===== src/rtl/noc_pkg.sv =====
// Shared definitions for the opsum collector slice: lane count and collector FSM states.
package noc_pkg;

    localparam int unsigned LANES = 4;

    typedef enum logic [1:0] {
        ST_IDLE    = 2'd0,
        ST_COLLECT = 2'd1,
        ST_FLUSH   = 2'd2,
        ST_DONE    = 2'd3
    } collector_state_t;

endpackage


===== src/rtl/gon_word_buffer.sv =====
// Single-entry output register towards the GON FIFO.
// A load always wins; a drain without a load empties the entry.
module gon_word_buffer #(
    parameter int unsigned WIDTH = 64
) (
    input  logic             clk,
    input  logic             reset,
    input  logic             load,
    input  logic [WIDTH-1:0] din,
    input  logic             fifo_full,
    output logic [WIDTH-1:0] dout,
    output logic             valid,
    output logic             we
);

    assign we = valid & ~fifo_full;

    // A load on the drain edge keeps valid high and replaces the data
    always_ff @(posedge clk or posedge reset) begin
        if (reset) begin
            valid <= 1'b0;
            dout  <= '0;
        end else if (load) begin
            valid <= 1'b1;
            dout  <= din;
        end else if (we) begin
            valid <= 1'b0;
        end
    end

endmodule


===== src/rtl/opsum_collector.sv =====
// Collects e*F psums from the PE array, packs them little-endian into GON FIFO words,
// zero-pads the final partial word and pulses done at the end of the pass.
module opsum_collector
    import noc_pkg::*;
#(
    parameter int unsigned IN_WIDTH  = 16,
    parameter int unsigned OUT_WIDTH = 64,
    parameter int unsigned e_WIDTH   = 8,
    parameter int unsigned F_WIDTH   = 6,
    parameter int unsigned CNT_WIDTH = e_WIDTH + F_WIDTH
) (
    input  logic                 clk,
    input  logic                 reset,
    input  logic                 start,
    output logic                 done,
    input  logic [e_WIDTH-1:0]   e,
    input  logic [F_WIDTH-1:0]   F,
    input  logic                 psum_valid,
    output logic                 psum_ready,
    input  logic [IN_WIDTH-1:0]  psum_in,
    input  logic                 gon_fifo_full,
    output logic                 we_to_gon_fifo,
    output logic [OUT_WIDTH-1:0] dout
);

    localparam int unsigned LANE_W = (LANES > 1) ? $clog2(LANES) : 1;

    collector_state_t       state;
    collector_state_t       state_next;
    logic                   done_next;

    logic [CNT_WIDTH-1:0]   total;
    logic [CNT_WIDTH-1:0]   psum_cnt;
    logic [CNT_WIDTH-1:0]   size_product;
    logic [LANE_W-1:0]      lane_cnt;
    logic [OUT_WIDTH-1:0]   asm_word;
    logic [OUT_WIDTH-1:0]   merged_word;

    logic                   out_valid;
    logic                   start_pass;
    logic                   lane_last;
    logic                   last_slot;
    logic                   completing_slot;
    logic                   accept;
    logic                   load_word;

    assign size_product    = CNT_WIDTH'(e) * CNT_WIDTH'(F);
    assign start_pass      = (state == ST_IDLE) & start;
    assign lane_last       = (lane_cnt == LANE_W'(LANES - 1));
    assign last_slot       = ((psum_cnt + CNT_WIDTH'(1)) == total);
    assign completing_slot = lane_last | last_slot;

    // Stall only the slot that would need to load an output register that cannot drain
    assign psum_ready = (state == ST_COLLECT) & ~(completing_slot & out_valid & gon_fifo_full);
    assign accept     = psum_valid & psum_ready;
    assign load_word  = accept & completing_slot;

    // Current assembly word with the incoming psum dropped into its lane
    always_comb begin
        merged_word = asm_word;
        for (int unsigned i = 0; i < LANES; i++) begin
            if (lane_cnt == LANE_W'(i)) begin
                merged_word[i*IN_WIDTH +: IN_WIDTH] = psum_in;
            end
        end
    end

    always_ff @(posedge clk or posedge reset) begin
        if (reset) begin
            state <= ST_IDLE;
        end else begin
            state <= state_next;
        end
    end

    always_comb begin
        state_next = state;
        done_next  = 1'b0;
        case (state)
            ST_IDLE: begin
                if (start) begin
                    state_next = (size_product == '0) ? ST_DONE : ST_COLLECT;
                end
            end
            ST_COLLECT: begin
                if (accept & last_slot) begin
                    state_next = ST_FLUSH;
                end
            end
            ST_FLUSH: begin
                if (!out_valid) begin
                    state_next = ST_DONE;
                end
            end
            ST_DONE: begin
                state_next = ST_IDLE;
            end
            default: begin
                state_next = ST_IDLE;
            end
        endcase
        done_next = (state_next == ST_DONE);
    end

    // Pass bookkeeping and word assembly; the assembly register empties whenever a word moves out
    always_ff @(posedge clk or posedge reset) begin
        if (reset) begin
            done     <= 1'b0;
            total    <= '0;
            psum_cnt <= '0;
            lane_cnt <= '0;
            asm_word <= '0;
        end else begin
            done <= done_next;
            if (start_pass) begin
                total    <= size_product;
                psum_cnt <= '0;
                lane_cnt <= '0;
                asm_word <= '0;
            end else if (accept) begin
                psum_cnt <= psum_cnt + CNT_WIDTH'(1);
                lane_cnt <= lane_last ? '0 : lane_cnt + LANE_W'(1);
                asm_word <= load_word ? '0 : merged_word;
            end
        end
    end

    gon_word_buffer #(
        .WIDTH (OUT_WIDTH)
    ) u_gon_word_buffer (
        .clk       (clk),
        .reset     (reset),
        .load      (load_word),
        .din       (merged_word),
        .fifo_full (gon_fifo_full),
        .dout      (dout),
        .valid     (out_valid),
        .we        (we_to_gon_fifo)
    );

endmodule


===== config.mk =====
export PLATFORM = asap7
export DESIGN_NAME = opsum_collector
export DESIGN_NICKNAME = d
export VERILOG_FILES = /design/src/rtl/noc_pkg.sv /design/src/rtl/gon_word_buffer.sv /design/src/rtl/opsum_collector.sv
export SDC_FILE = /design/constraint.sdc
export NUM_CORES = 1
export LEC_CHECK = 0
export ABC_AREA = 1
export ABC_CLOCK_PERIOD_IN_PS = 1746
export BUFFER_PORTS_ARGS = -buffer_cell BUFx2_ASAP7_75t_R
export CAP_MARGIN = 20
export CORE_MARGIN = 1.2
export CORE_UTILIZATION = 50
export CORNER = TC
export DETAILED_ROUTE_END_ITERATION = 6
export HOLD_SLACK_MARGIN = 6.0
export PLACE_DENSITY = 0.79
export SKIP_LAST_GASP = 1
export SLEW_MARGIN = 0
export SYNTH_ARGS = -nofsm -noshare
export SYNTH_HDL_FRONTEND = slang
export SYNTH_SLANG_ARGS = --single-unit

===== constraint.sdc =====
# times in ps, capacitances in fF
create_clock -name clk -period 1746 [get_ports clk]
set_input_delay 349.2 -clock clk [delete_from_list [all_inputs] [get_ports clk]]
set_output_delay 349.2 -clock clk [all_outputs]
set_load 1 [all_outputs]

* Yosys cells after proc, flatten, opt, wreduce, memory -nomap -nowiden
Cells that the tools add are included.
** Cells by class
- Add/subtract/negate cells :: 2
- Multipliers :: 1
- Eq/ne operators :: 8
- Muxes and demuxes :: 19
- Bitwise operators :: 11
- Reduce and logical (&&, ||, !) cells :: 5
** Operators by type and width (count)
- two-way mux 64 bit :: 3
- two-way mux 16 bit :: 4
- two-way mux 14 bit :: 2
- adder 14 x 1 -> 14 bit (second input constant) :: 1
- equality test 14 bit :: 1
- zero test 14 bit :: 1
- multiplier 8 x 6 -> 14 bit :: 1
- two-way mux 2 bit :: 7
- equality test 2 bit (second input constant) :: 5
- AND 1 bit :: 8
- one-hot mux 2 bit (4 select lines) :: 1
- equality test 2 x 1 -> 1 bit (second input constant) :: 2
- zero test 2 bit :: 2
- nonzero test 2 bit :: 2
- adder 2 x 1 -> 2 bit (second input constant) :: 1
- two-way mux 1 bit :: 2
- inverter 1 bit :: 2
- bitwise OR 1 bit :: 1
** Word-level totals
- Register bits :: 162
- Output and inout bits :: 67
- Word-level logic and storage cells :: 54

* Longest topological paths before layout
Gate-level depths: netlist (run 1).
- Word-level depth :: 12
- Depth in mapped cells :: 22

* Cells and area by module
Synthesis (run 1) repeated with hierarchy kept, for this count alone.
** Unflattened totals
- Cell total of the unflattened synthesis :: 1292
- Area, all modules :: 165.366 µm²
** By module, submodules not included
- opsum_collector :: times used 1, cells an instance 1013, area each 121.699 µm², seq. area each 36.771 µm²
- gon_word_buffer :: times used 1, cells an instance 279, area each 43.667 µm², seq. area each 24.640 µm²

* Least setup slack after synthesis (run 1)
Ideal clock, no wire load.
- Path type :: in2reg
- From :: input e[1]
- To :: register done
- Arrival time :: 806.8 ps
- Path slack :: 915.0 ps
- Stages on the path :: 20
- Path buffers :: 1
- Cell sequence :: BUFx2 > AND2x2 > XOR2x2 > XOR2x2 > FAx1 > INVx1 > FAx1 > NOR2x1 > INVx1 > NAND2x1 > NOR2x1 > OAI21x1 > OAI21x1 > NAND2x1 > AO21x1 > NAND2x1 > XOR2x2 > OAI21x1 > AOI21x1 > AOI21x1
** Between the ends
- Longest elaborated chain between the ends :: 6
** Ends and longest elaborated chain
- start: declaration :: RTL line opsum_collector.sv:16 : input logic [e_WIDTH-1:0] e,
- multiplier 8 x 6 -> 14 bit :: RTL line opsum_collector.sv:47 : assign size_product = CNT_WIDTH'(e) * CNT_WIDTH'(F);
- zero test 14 bit :: RTL line opsum_collector.sv:82 : state_next = (size_product == '0) ? ST_DONE : ST_COLLECT;
- two-way mux 2 bit :: RTL line opsum_collector.sv:82
- two-way mux 2 bit :: RTL line opsum_collector.sv:81 : if (start) begin
- one-hot mux 2 bit (4 select lines) :: RTL line opsum_collector.sv:79 : case (state)
- equality test 2 bit :: RTL line opsum_collector.sv:102 : done_next = (state_next == ST_DONE);
- named net done_next :: RTL line opsum_collector.sv:30 : logic done_next;
- end signal: assignment :: RTL line opsum_collector.sv:114 : done <= done_next;
- end: declaration :: RTL line opsum_collector.sv:15 : output logic done,
The timed path passes the listed nets, and every way through them passes these cells.
A chain may end at the register's enable or synchronous reset.

* Worst setup path after layout (run 1)
- From :: register psum_cnt[0]
- To :: output psum_ready
** Between the ends
- Longest elaborated chain between the ends :: 7
** Ends and longest elaborated chain
- start: declaration :: RTL line opsum_collector.sv:33 : logic [CNT_WIDTH-1:0] psum_cnt;
- start signal: assignment :: RTL line opsum_collector.sv:121 : psum_cnt <= psum_cnt + CNT_WIDTH'(1);
- adder 14 x 1 -> 14 bit :: RTL line opsum_collector.sv:50 : assign last_slot = ((psum_cnt + CNT_WIDTH'(1)) == total);
- equality test 14 bit :: RTL line opsum_collector.sv:50
- bitwise OR 1 bit :: RTL line opsum_collector.sv:51 : assign completing_slot = lane_last | last_slot;
- AND 1 bit (2 in a row) :: RTL line opsum_collector.sv:54 : assign psum_ready = (state == ST_COLLECT) & ~(completing_slot & out_valid & gon_fifo_full);
- inverter 1 bit :: RTL line opsum_collector.sv:54
- AND 1 bit :: RTL line opsum_collector.sv:54
- end: declaration :: RTL line opsum_collector.sv:19 : output logic psum_ready,
Every way passes these cells.

==> results.toml, run 1 <==
[run_status]
status = "finished clean"

[flow_run]
drv_cap = 0

[worst_setup_path]
max_stage_delay_ps = 94
cp-end-kind = "output port"
cpMaxStageDelayCell = "DFFASRHQNx1"
path_class = "reg -> out"
path_delay_family = "simple AND/OR/NAND/NOR gates"
critical_path_arrival_ps = 510
crit_required_ps = 1397
path_max_fanout = 9
cp_cell_sequence = "NOR2x2, NAND2x2, NOR2x1, INVx1, NAND2x1, XOR2x2, NAND2x1, NOR2x1, NAND3x1, OAI21x1, AOI21x1, BUFx2"
crit_buf_inv = 2
start_kind = "flop"

[clocking]
cts_hold_buf = 0
cts_tree = "done"
cts_max_level = 4
cts_setup_buffers = 0
clock_latency_ps = 89
clk_pin_slew_ps = 16
cts_sinks = 162
tritoncts.num_buffers = 17
cts_resized = 0
cts_buffer_depth = 2
root_buffer = "BUFx4"

[die]
die_y_um = 20.7
core_area_um2 = 330
die_width_um = 20.7
die_area_um2 = 429
initial_core_util_pct = 50.7
boundaryPins = 102
num_rows = 67

[drt]
first_pass_iters = 4
post_drt_via_cell_ratio = 6.52
drc_errors = 0
drt-m2-wl_mm = 1.14
wl_m4_um = 274
drtIter0Drc = 192
postRouteAntennaNets = 0
routed_wl_mm = 3.16
wl_per_cell_um = 1.86
num_vias = 11083
wl_m3_mm = 1.69

[sta]
post-route-period-util_pct = 49.2
worst_pin_slew_ps = 265
slew_violations = 0
clock_skew_ps = 10.0
rsz0062_at_grt = "false"
setup_violations = 0
setup_tns_ps = 0
hold_viol = 0
relSlewSlack_pct = 17.1
fmax_mhz = 1160
fin_crit_ps = 859

[layout]
drive_gt1_share_pct = 20.4
final_cell_count_no_fill = 1699
fill_cells = 1694
final_common_cell = "INVx1"
antenna_cells = 0
syn2layout_area_growth_pct = 10.7
nNetsFinal = 1610
layout_common_cells = "INVx1, NAND2x1, OAI21x1"

[global_route]
grt_overflow = 0
grt_max_degree = 91
grt_usage_pct = 9.11
grt_pass1_vias = 10234
grt_pass1_wl_mm = 5.13

[hold_path]
min_path_type = "reg -> reg"

[placed_design]
placed_cells = 1668
place.port_buffers = 101
gp_congestion = 0.550
dp_hpwl_mm = 2.32

[synthesis]
yosysWarnings = 1
synthCells = 1335
ys_ff_latch = 162
syn_area_um2 = 168
ys_types = 32
synth.avg_cell_area_um2 = 0.125
seq_area_frac_synth_pct = 36.7

[power_and_ir_drop]
p_comb_share_pct = 56.1
clkPwrFrac_pct = 15.3
power_density_nw_per_um2 = 3570
irDropWorstVdd_mv = 1.31
internal_power_mw = 0.366
sw_frac_of_total_pct = 44.7
pwr-share-seq_pct = 28.7
power.switching_mw = 0.296
p_leak_nw = 124
## Yosys cell counts, drive strengths merged
library cell	instances	area (um^2)
NOR3	7	1.25
OAI22	8	1.17
NAND3	9	1.44
AO21	32	2.80
FA	22	4.49
TIEHI	1	0.0437
OR2	2	0.175
AO32	3	0.350
NAND2	233	20.6
OA211	1	0.117
XNOR2	11	1.78
INV	296	12.9
BUF	74	6.88
AOI21	18	2.10
NOR2	67	5.98
AND3	4	0.350
XOR2	36	5.77
AND2	69	6.04
AOI22	1	0.146
OA21	52	5.31
DFFASRHQN	162	61.4
OR3	2	0.175
OAI21	225	26.2
## metal layers
metal  share of wire [%]  track usage, %  vias to the layer above
M7                     0               0                        -
M6                     0               0                        0
M5                   1.8            1.62                        0
M4                   8.7            1.95                       72
M3                    53            19.6                      589
M2                    36            21.0                     6171
M1                     -               -                     4251
## stage by stage
stage               util [%]  instance area (um^2)  setup WS (ps)  power, mW  hold slack (ps)
global route            56.2                   186            865      0.689             58.5
detailed placement      54.5                   180            884      0.563             56.8
floorplan                  -                   175            915      0.520             54.2
CTS                     56.2                   186            888      0.664             56.1
global placement        54.5                   180            891      0.556             55.6
finish                  56.2                   186            887      0.662             55.4
## path summary, 6_finish.rpt
| check | cells past startpoint | endpoint | from | slack (ps) |
|---|---|---|---|---|
| min | 1 | psum_cnt[13] | psum_cnt[13] | 55 |
| max reg2reg | 15 | u_gon_word_buffer.dout[58] | psum_cnt[0] | 1027 |
| max in group asynchronous | 3 | asm_word[35] | reset | 1212 |
| max | 12 | psum_ready | psum_cnt[0] | 887 |
| min reg2reg | 1 | psum_cnt[13] | psum_cnt[13] | 55 |
| min in group asynchronous | 2 | u_gon_word_buffer.dout[56] | reset | 297 |
## kinds of logic after synthesis
logic type      share of synthesized area, %
compound gates                          22.8
xor+xnor                                4.51
fa+ha+maj                               2.68
buf+inv                                 11.8
flops                                   36.7
other cells                           0.0261
simple gates                            21.5
## flip-flops by register name (all words and copies together), names as in the netlist
| signal | count |
|---|---|
| asm_word | 64 |
| done | 1 |
| lane_cnt | 2 |
| psum_cnt | 14 |
| state | 2 |
| total | 14 |
| u_gon_word_buffer.dout | 64 |
| u_gon_word_buffer.valid | 1 |
## cell type report
cell class                 count  area [um^2]  share of cell area [%]
clock inverter                 5        0.408                   0.220
inverter                     296         13.0                    7.00
timing repair buffer         112         8.44                    4.55
clock buffer                  26         5.02                    2.70
tap                          134         3.91                    2.11
tie                          162         7.09                    3.82
sequential                   162         61.4                    33.1
multi-input combinational    802         86.2                    46.5
## power by group through the flow
stage	logic, mW	registers (mW)	clock network, mW
finish	0.371	0.190	0.101
global route	0.391	0.192	0.105
CTS	0.372	0.190	0.102
detailed placement	0.371	0.192	0
global placement	0.365	0.191	0
floorplan	0.334	0.186	0
## worst register-to-register path: cells and delay by family (launching register included)
family | cells | stage delay, ps
AO/OA/AOI/OAI | 3 | 159
XOR/XNOR | 1 | 40
buffers and inverters | 2 | 101
flip-flops | 1 | 94
AND/OR/NAND/NOR | 9 | 294
Note: power is estimated with default switching activity, not from simulation.
==> run 2, diff against run 1 <==
--- a/config.mk
+++ b/config.mk
@@ -5,8 +5,8 @@
 export SDC_FILE = /design/constraint.sdc
 export NUM_CORES = 1
 export LEC_CHECK = 0
-export ABC_AREA = 1
-export ABC_CLOCK_PERIOD_IN_PS = 1746
+export ABC_AREA = 0
+export ABC_CLOCK_PERIOD_IN_PS = 830
 export BUFFER_PORTS_ARGS = -buffer_cell BUFx2_ASAP7_75t_R
 export CAP_MARGIN = 20
 export CORE_MARGIN = 1.2
==> constraint.sdc (replaced) <==
# times in ps, capacitances in fF
create_clock -name clk -period 830 [get_ports clk]
set_input_delay 166 -clock clk [delete_from_list [all_inputs] [get_ports clk]]
set_output_delay 166 -clock clk [all_outputs]
set_load 1 [all_outputs]
==> run 2 against run 1 <==
Against the previous run:
- synthesized cell count fell by 14%
- critical path type unchanged
- via count rose by 3.1%
- clock skew fell by 3.9 ps
- utilization rose by 0.67 points
- largest power group unchanged
- global-route usage rose by 0.67 points
- largest cell class unchanged
- final area fell by 3.9%
==> results.toml, run 2 <==
[global_route]
grt_pass1_wl_mm = 5.29
grt_usage_pct = 9.77
grt_overflow = 0
grt_pass1_vias = 10266
grt_max_degree = 93

[placed_design]
dp_hpwl_mm = 2.27
gp_congestion = 0.556
place.port_buffers = 101

[die]
initial_core_util_pct = 51.5
die_width_um = 20.4
num_rows = 65
core_area_um2 = 314
die_area_um2 = 415
boundaryPins = 102
die_y_um = 20.4

[worst_setup_path]
path_class = "reg -> out"
cp-end-kind = "output port"
critical_path_arrival_ps = 538
path_max_fanout = 15
cp_cell_sequence = "OR4x1, OR3x1, XOR2x2, AND5x1, AO31x2, INVx2, BUFx2"
max_stage_delay_ps = 88
cpMaxStageDelayCell = "DFFASRHQNx1"
start_kind = "flop"
path_delay_family = "simple AND/OR/NAND/NOR gates"
crit_required_ps = 664
crit_buf_inv = 2

[clocking]
root_buffer = "BUFx4"
cts_max_level = 4
cts_setup_buffers = 0
cts_hold_buf = 0
cts_tree = "done"
cts_resized = 0
tritoncts.num_buffers = 17
cts_buffer_depth = 2
clock_latency_ps = 86
cts_sinks = 162
clk_pin_slew_ps = 18

[sta]
worst_pin_slew_ps = 234
rsz0062_at_grt = "false"
post-route-period-util_pct = 84.8
hold_viol = 0
relSlewSlack_pct = 26.8
slew_violations = 0
clock_skew_ps = 6.13
setup_violations = 0
fmax_mhz = 1420
fin_crit_ps = 704
setup_tns_ps = 0

[drt]
wl_per_cell_um = 2.23
first_pass_iters = 4
routed_wl_mm = 3.33
postRouteAntennaNets = 0
post_drt_via_cell_ratio = 7.66
num_vias = 11426
drtIter0Drc = 300
drc_errors = 0

[power_and_ir_drop]
internal_power_mw = 0.730
sw_frac_of_total_pct = 38.2
irDropWorstVdd_mv = 1.93
p_comb_share_pct = 47.5
clkPwrFrac_pct = 17.3
power.switching_mw = 0.452
p_leak_nw = 120
pwr-share-seq_pct = 35.2
power_density_nw_per_um2 = 6630

[layout]
antenna_cells = 0
fill_cells = 1581
final_util_pct = 56.9
layout_common_cells = "DFFASRHQNx1, TIEHIx1, INVx1"
syn2layout_area_growth_pct = 10.5
nNetsFinal = 1405
top_regs = "asm_word: 64 flops, u_gon_word_buffer.dout: 64 flops"
drive_gt1_share_pct = 27.8

[synthesis]
synth.most_common_cell = "DFFASRHQNx1"
syn_area_um2 = 161
netlist.area_leader.share_pct = 38.0
synthCells = 1145
ys_types = 45
synthTopCellsByCount = "DFFASRHQNx1, INVx1, AO21x1"
yosysWarnings = 1
ys_ff_latch = 162
synth_area_leaders = "DFFASRHQNx1, AO21x1, AOI22x1"
yosysTopAreaCell = "DFFASRHQNx1"
synth_ff_type = "DFFASRHQNx1"
async_reset_ff_share_pct = 100
synth.avg_cell_area_um2 = 0.141
seq_area_frac_synth_pct = 38.0

[flow_run]
drv_cap = 0

[run_status]
status = "finished clean"

[hold_path]
min_path_type = "reg -> reg"
run 2: cell types whose count changed after synthesis, moves of 23 or more:
cell | before | now
AND3x1 | 4 | 27
AO21x1 | 32 | 134
AOI211x1 | 0 | 49
AOI22x1 | 1 | 68
BUFx2 | 43 | 66
INVx1 | 296 | 137
NAND2x1 | 230 | 71
OA211x2 | 1 | 56
OA21x2 | 52 | 28
OAI21x1 | 225 | 9
XNOR2x2 | 10 | 34
XOR2x2 | 36 | 13
run 2: path summary, 6_finish.rpt:
check	start	to	slack [ps]	cells past startpoint
worst min register to register	u_gon_word_buffer.dout[23]	u_gon_word_buffer.dout[23]	56	1
min in group asynchronous	reset	total[13]	106	2
worst min-delay path	u_gon_word_buffer.dout[23]	u_gon_word_buffer.dout[23]	56	1
max in group asynchronous	reset	asm_word[36]	583	3
worst max-delay path	psum_cnt[4]	psum_ready	126	7
worst max register to register	psum_cnt[4]	u_gon_word_buffer.dout[52]	160	9
run 2: worst register-to-register path, stage by stage (launching register included):
cell and delay [ps]:
DFFASRHQNx1 88, OR4x1 85, OR3x1 58, XOR2x2 39, AND5x1 51, AO31x2 55, INVx2 43, AND2x2 69
BUFx6f 60, AOI22x1 93
run 2: stage by stage:
stage               instances  hold slack (ps)  setup WS, ps  power [mW]  area [um^2]
floorplan                1306             55.2           105       0.885          169
global placement         1459             56.8          75.3       0.972          173
detailed placement       1459             56.9          62.7       0.981          173
CTS                      1491             56.4           128        1.18          178
global route             1491             57.5           105        1.22          178
finish                   1491             56.2           126        1.18          178
run 2: logic make-up after synthesis:
family	Yosys count	share of synthesized area, %
AO/OA/AOI/OAI	369	27.8
XOR/XNOR	48	4.78
adder cells (fa/ha/maj)	33	3.68
buffers and inverters	231	8.79
flip-flops	162	38.0
other	1	0.0271
AND/OR/NAND/NOR	301	16.9
run 2: power by group through the flow:
stage / clock network [mW] / registers, mW / logic, mW
global placement: 0 / 0.419 / 0.554
detailed placement: 0 / 0.421 / 0.560
floorplan: 0 / 0.407 / 0.478
global route: 0.213 / 0.421 / 0.590
CTS: 0.205 / 0.416 / 0.562
finish: 0.204 / 0.416 / 0.562
run 2: final cells by class:
class                           instances  area, um^2  area share, %
Clock buffer                           22        4.30           2.41
Inverter                              138        6.09           3.42
Tap cell                              130        3.79           2.13
Timing Repair Buffer                  116        8.97           5.03
Clock inverter                         10       0.875          0.491
Multi-Input combinational cell        751        85.8           48.1
Tie cell                              162        7.09           3.97
Sequential cell                       162        61.4           34.4
run 2: metal layers:
metal | track usage [%] | vias to the layer above | wire length (um)
M7 | 0 | - | 0
M6 | 0 | 0 | 0
M5 | 2.07 | 0 | 69
M4 | 2.38 | 69 | 411
M3 | 20.4 | 820 | 1720
M2 | 22.7 | 6437 | 1130
M1 | - | 4100 | -
==> run 3, diff against run 2 <==
--- a/config.mk
+++ b/config.mk
@@ -5,8 +5,8 @@
 export SDC_FILE = /design/constraint.sdc
 export NUM_CORES = 1
 export LEC_CHECK = 0
-export ABC_AREA = 0
-export ABC_CLOCK_PERIOD_IN_PS = 830
+export ABC_AREA = 1
+export ABC_CLOCK_PERIOD_IN_PS = 740
 export BUFFER_PORTS_ARGS = -buffer_cell BUFx2_ASAP7_75t_R
 export CAP_MARGIN = 20
 export CORE_MARGIN = 1.2
==> constraint.sdc (replaced) <==
# times in ps, capacitances in fF
create_clock -name clk -period 740 [get_ports clk]
set_input_delay 148 -clock clk [delete_from_list [all_inputs] [get_ports clk]]
set_output_delay 148 -clock clk [all_outputs]
set_load 1 [all_outputs]
==> run 3 against run 2 <==
Against the previous run:
- first-iteration DRC count is 52% lower
- critical path type unchanged
- wire length is 6.7% lower
- sequential power is 7.5% higher
- non-clock buffer count is 3 lower
- via count is 3.8% lower
- critical path depth is 6 higher
- power is 31% higher
- sequential share of layout area is 1.4 points lower
- clock skew hardly changed
==> results.toml, run 3 (synthesis gave the netlist of run 1 again) <==
[run_status]
status = "finished clean"

[sta]
hold_viol = 0
rsz0062_at_grt = "false"
fin_ws_ps = 87.2
clock_skew_ps = 6.16
holdWs_ps = 55.0
relSlewSlack_pct = 22.8
setup_violations = 0
slew_violations = 0
worst_pin_slew_ps = 247
setup_tns_ps = 0
post-route-period-util_pct = 88.2
fmax_mhz = 1530
fin_crit_ps = 653

[layout]
syn2layout_area_growth_pct = 10.8
drive_gt1_share_pct = 20.4
final_cell_count_no_fill = 1698
final_common_cell = "INVx1"
antenna_cells = 0
final_util_pct = 56.2
nNetsFinal = 1611
layout_common_cells = "INVx1, NAND2x1, OAI21x1"
fin_area_um2 = 186
top_regs = "asm_word: 64 flops, u_gon_word_buffer.dout: 64 flops"

[hold_path]
whs_path_depth = 1
min_path_type = "reg -> reg"
hold_end = "psum_cnt[13]"
min-delay-start = "psum_cnt[13]"

[clocking]
clk_pin_slew_ps = 15
cts_hold_buf = 0
cts_max_level = 4
clock_latency_ps = 86
cts_sinks = 162
tritoncts.num_buffers = 17
root_buffer = "BUFx4"
cts_resized = 0
cts_setup_buffers = 0
cts_buffer_depth = 2
cts_tree = "done"

[drt]
wl_per_cell_um = 1.83
post_drt_via_cell_ratio = 6.48
postRouteAntennaNets = 0
routed_wl_mm = 3.11
drc_errors = 0
num_vias = 10995
drtIter0Drc = 144
first_pass_iters = 4

[die]
boundaryPins = 102
initial_core_util_pct = 50.7
die_y_um = 20.7
num_rows = 67
core_area_um2 = 330
die_area_um2 = 429
die_width_um = 20.7

[worst_setup_path]
critical_path_arrival_ps = 505
cp-end-kind = "output port"
r2r_cells = 14
critical_path.startpoint = "psum_cnt[0]"
timing.rr.start = "psum_cnt[0]"
crit_required_ps = 592
path_max_fanout = 9
r2r-end = "asm_word[12]"
path_class = "reg -> out"
reg2reg_slack_ps = 98
start_kind = "flop"

[power_and_ir_drop]
p_leak_nw = 125
power_mw = 1.55
irDropWorstVdd_mv = 2.96
power_density_nw_per_um2 = 8350

[flow_run]
drv_cap = 0

[placed_design]
place_area_um2 = 181
dp_hpwl_mm = 2.30
place.port_buffers = 101
place_ws_ps = 74.0
placed_cells = 1669
gp_congestion = 0.549

[global_route]
grt_pass1_vias = 10372
grt_max_degree = 136
grt_usage_pct = 9.05
grt_overflow = 0
grt_pass1_wl_mm = 5.11
-- run 3: cell count changes in the layout (fill, tap and decap cells not counted), moves of 24 or more --
cell      change
XNOR2x2      -24
AOI211x1     -49
OAI21x1     +216
NAND2x1     +159
INVx1       +159
AOI22x1      -67
OA211x2      -55
AO21x1      -102
OA21x2       +24
-- run 3: area by class of cell --
type / count / area, um^2
Tap cell: 134 / 3.91
Inverter: 296 / 13.0
Clock inverter: 2 / 0.146
Sequential cell: 162 / 61.4
Tie cell: 162 / 7.09
Clock buffer: 27 / 5.03
Timing Repair Buffer: 113 / 8.88
Multi-Input combinational cell: 802 / 86.2
Fill cell: 1726 / 144
-- run 3: how the worst max path moves through the flow --
stage	end	cells after the start
after floorplan	done	20
after global placement	done	20
after detailed placement	done	20
after CTS	psum_ready	13
after global routing	psum_ready	13
final	psum_ready	13
-- run 3: power breakdown --
group | internal [mW] | switching [mW] | total [mW]
registers | 0.385 | 0.0620 | 0.447
logic | 0.337 | 0.536 | 0.873
clock network | 0.138 | 0.0921 | 0.231
-- run 3: metal layers --
metal | wire [um] | global-route usage [%]
M2 | 1090 | 20.1
M3 | 1670 | 19.9
M4 | 292 | 2.08
M5 | 66 | 1.78
M6 | 0 | 0
M7 | 0 | 0
-- run 3: worst max-delay path: stages, from the launching register on --
cell and delay (ps):
DFFASRHQNx1 93, NOR2x2 54, NAND2x2 40, NOR2x1 29, AND2x2 29, INVx1 16
AOI21x1 15, NOR2x1 17, INVx1 13, NOR2x1 13, NAND2x1 16, OAI21x1 22
AOI21x1 26, BUFx2 30
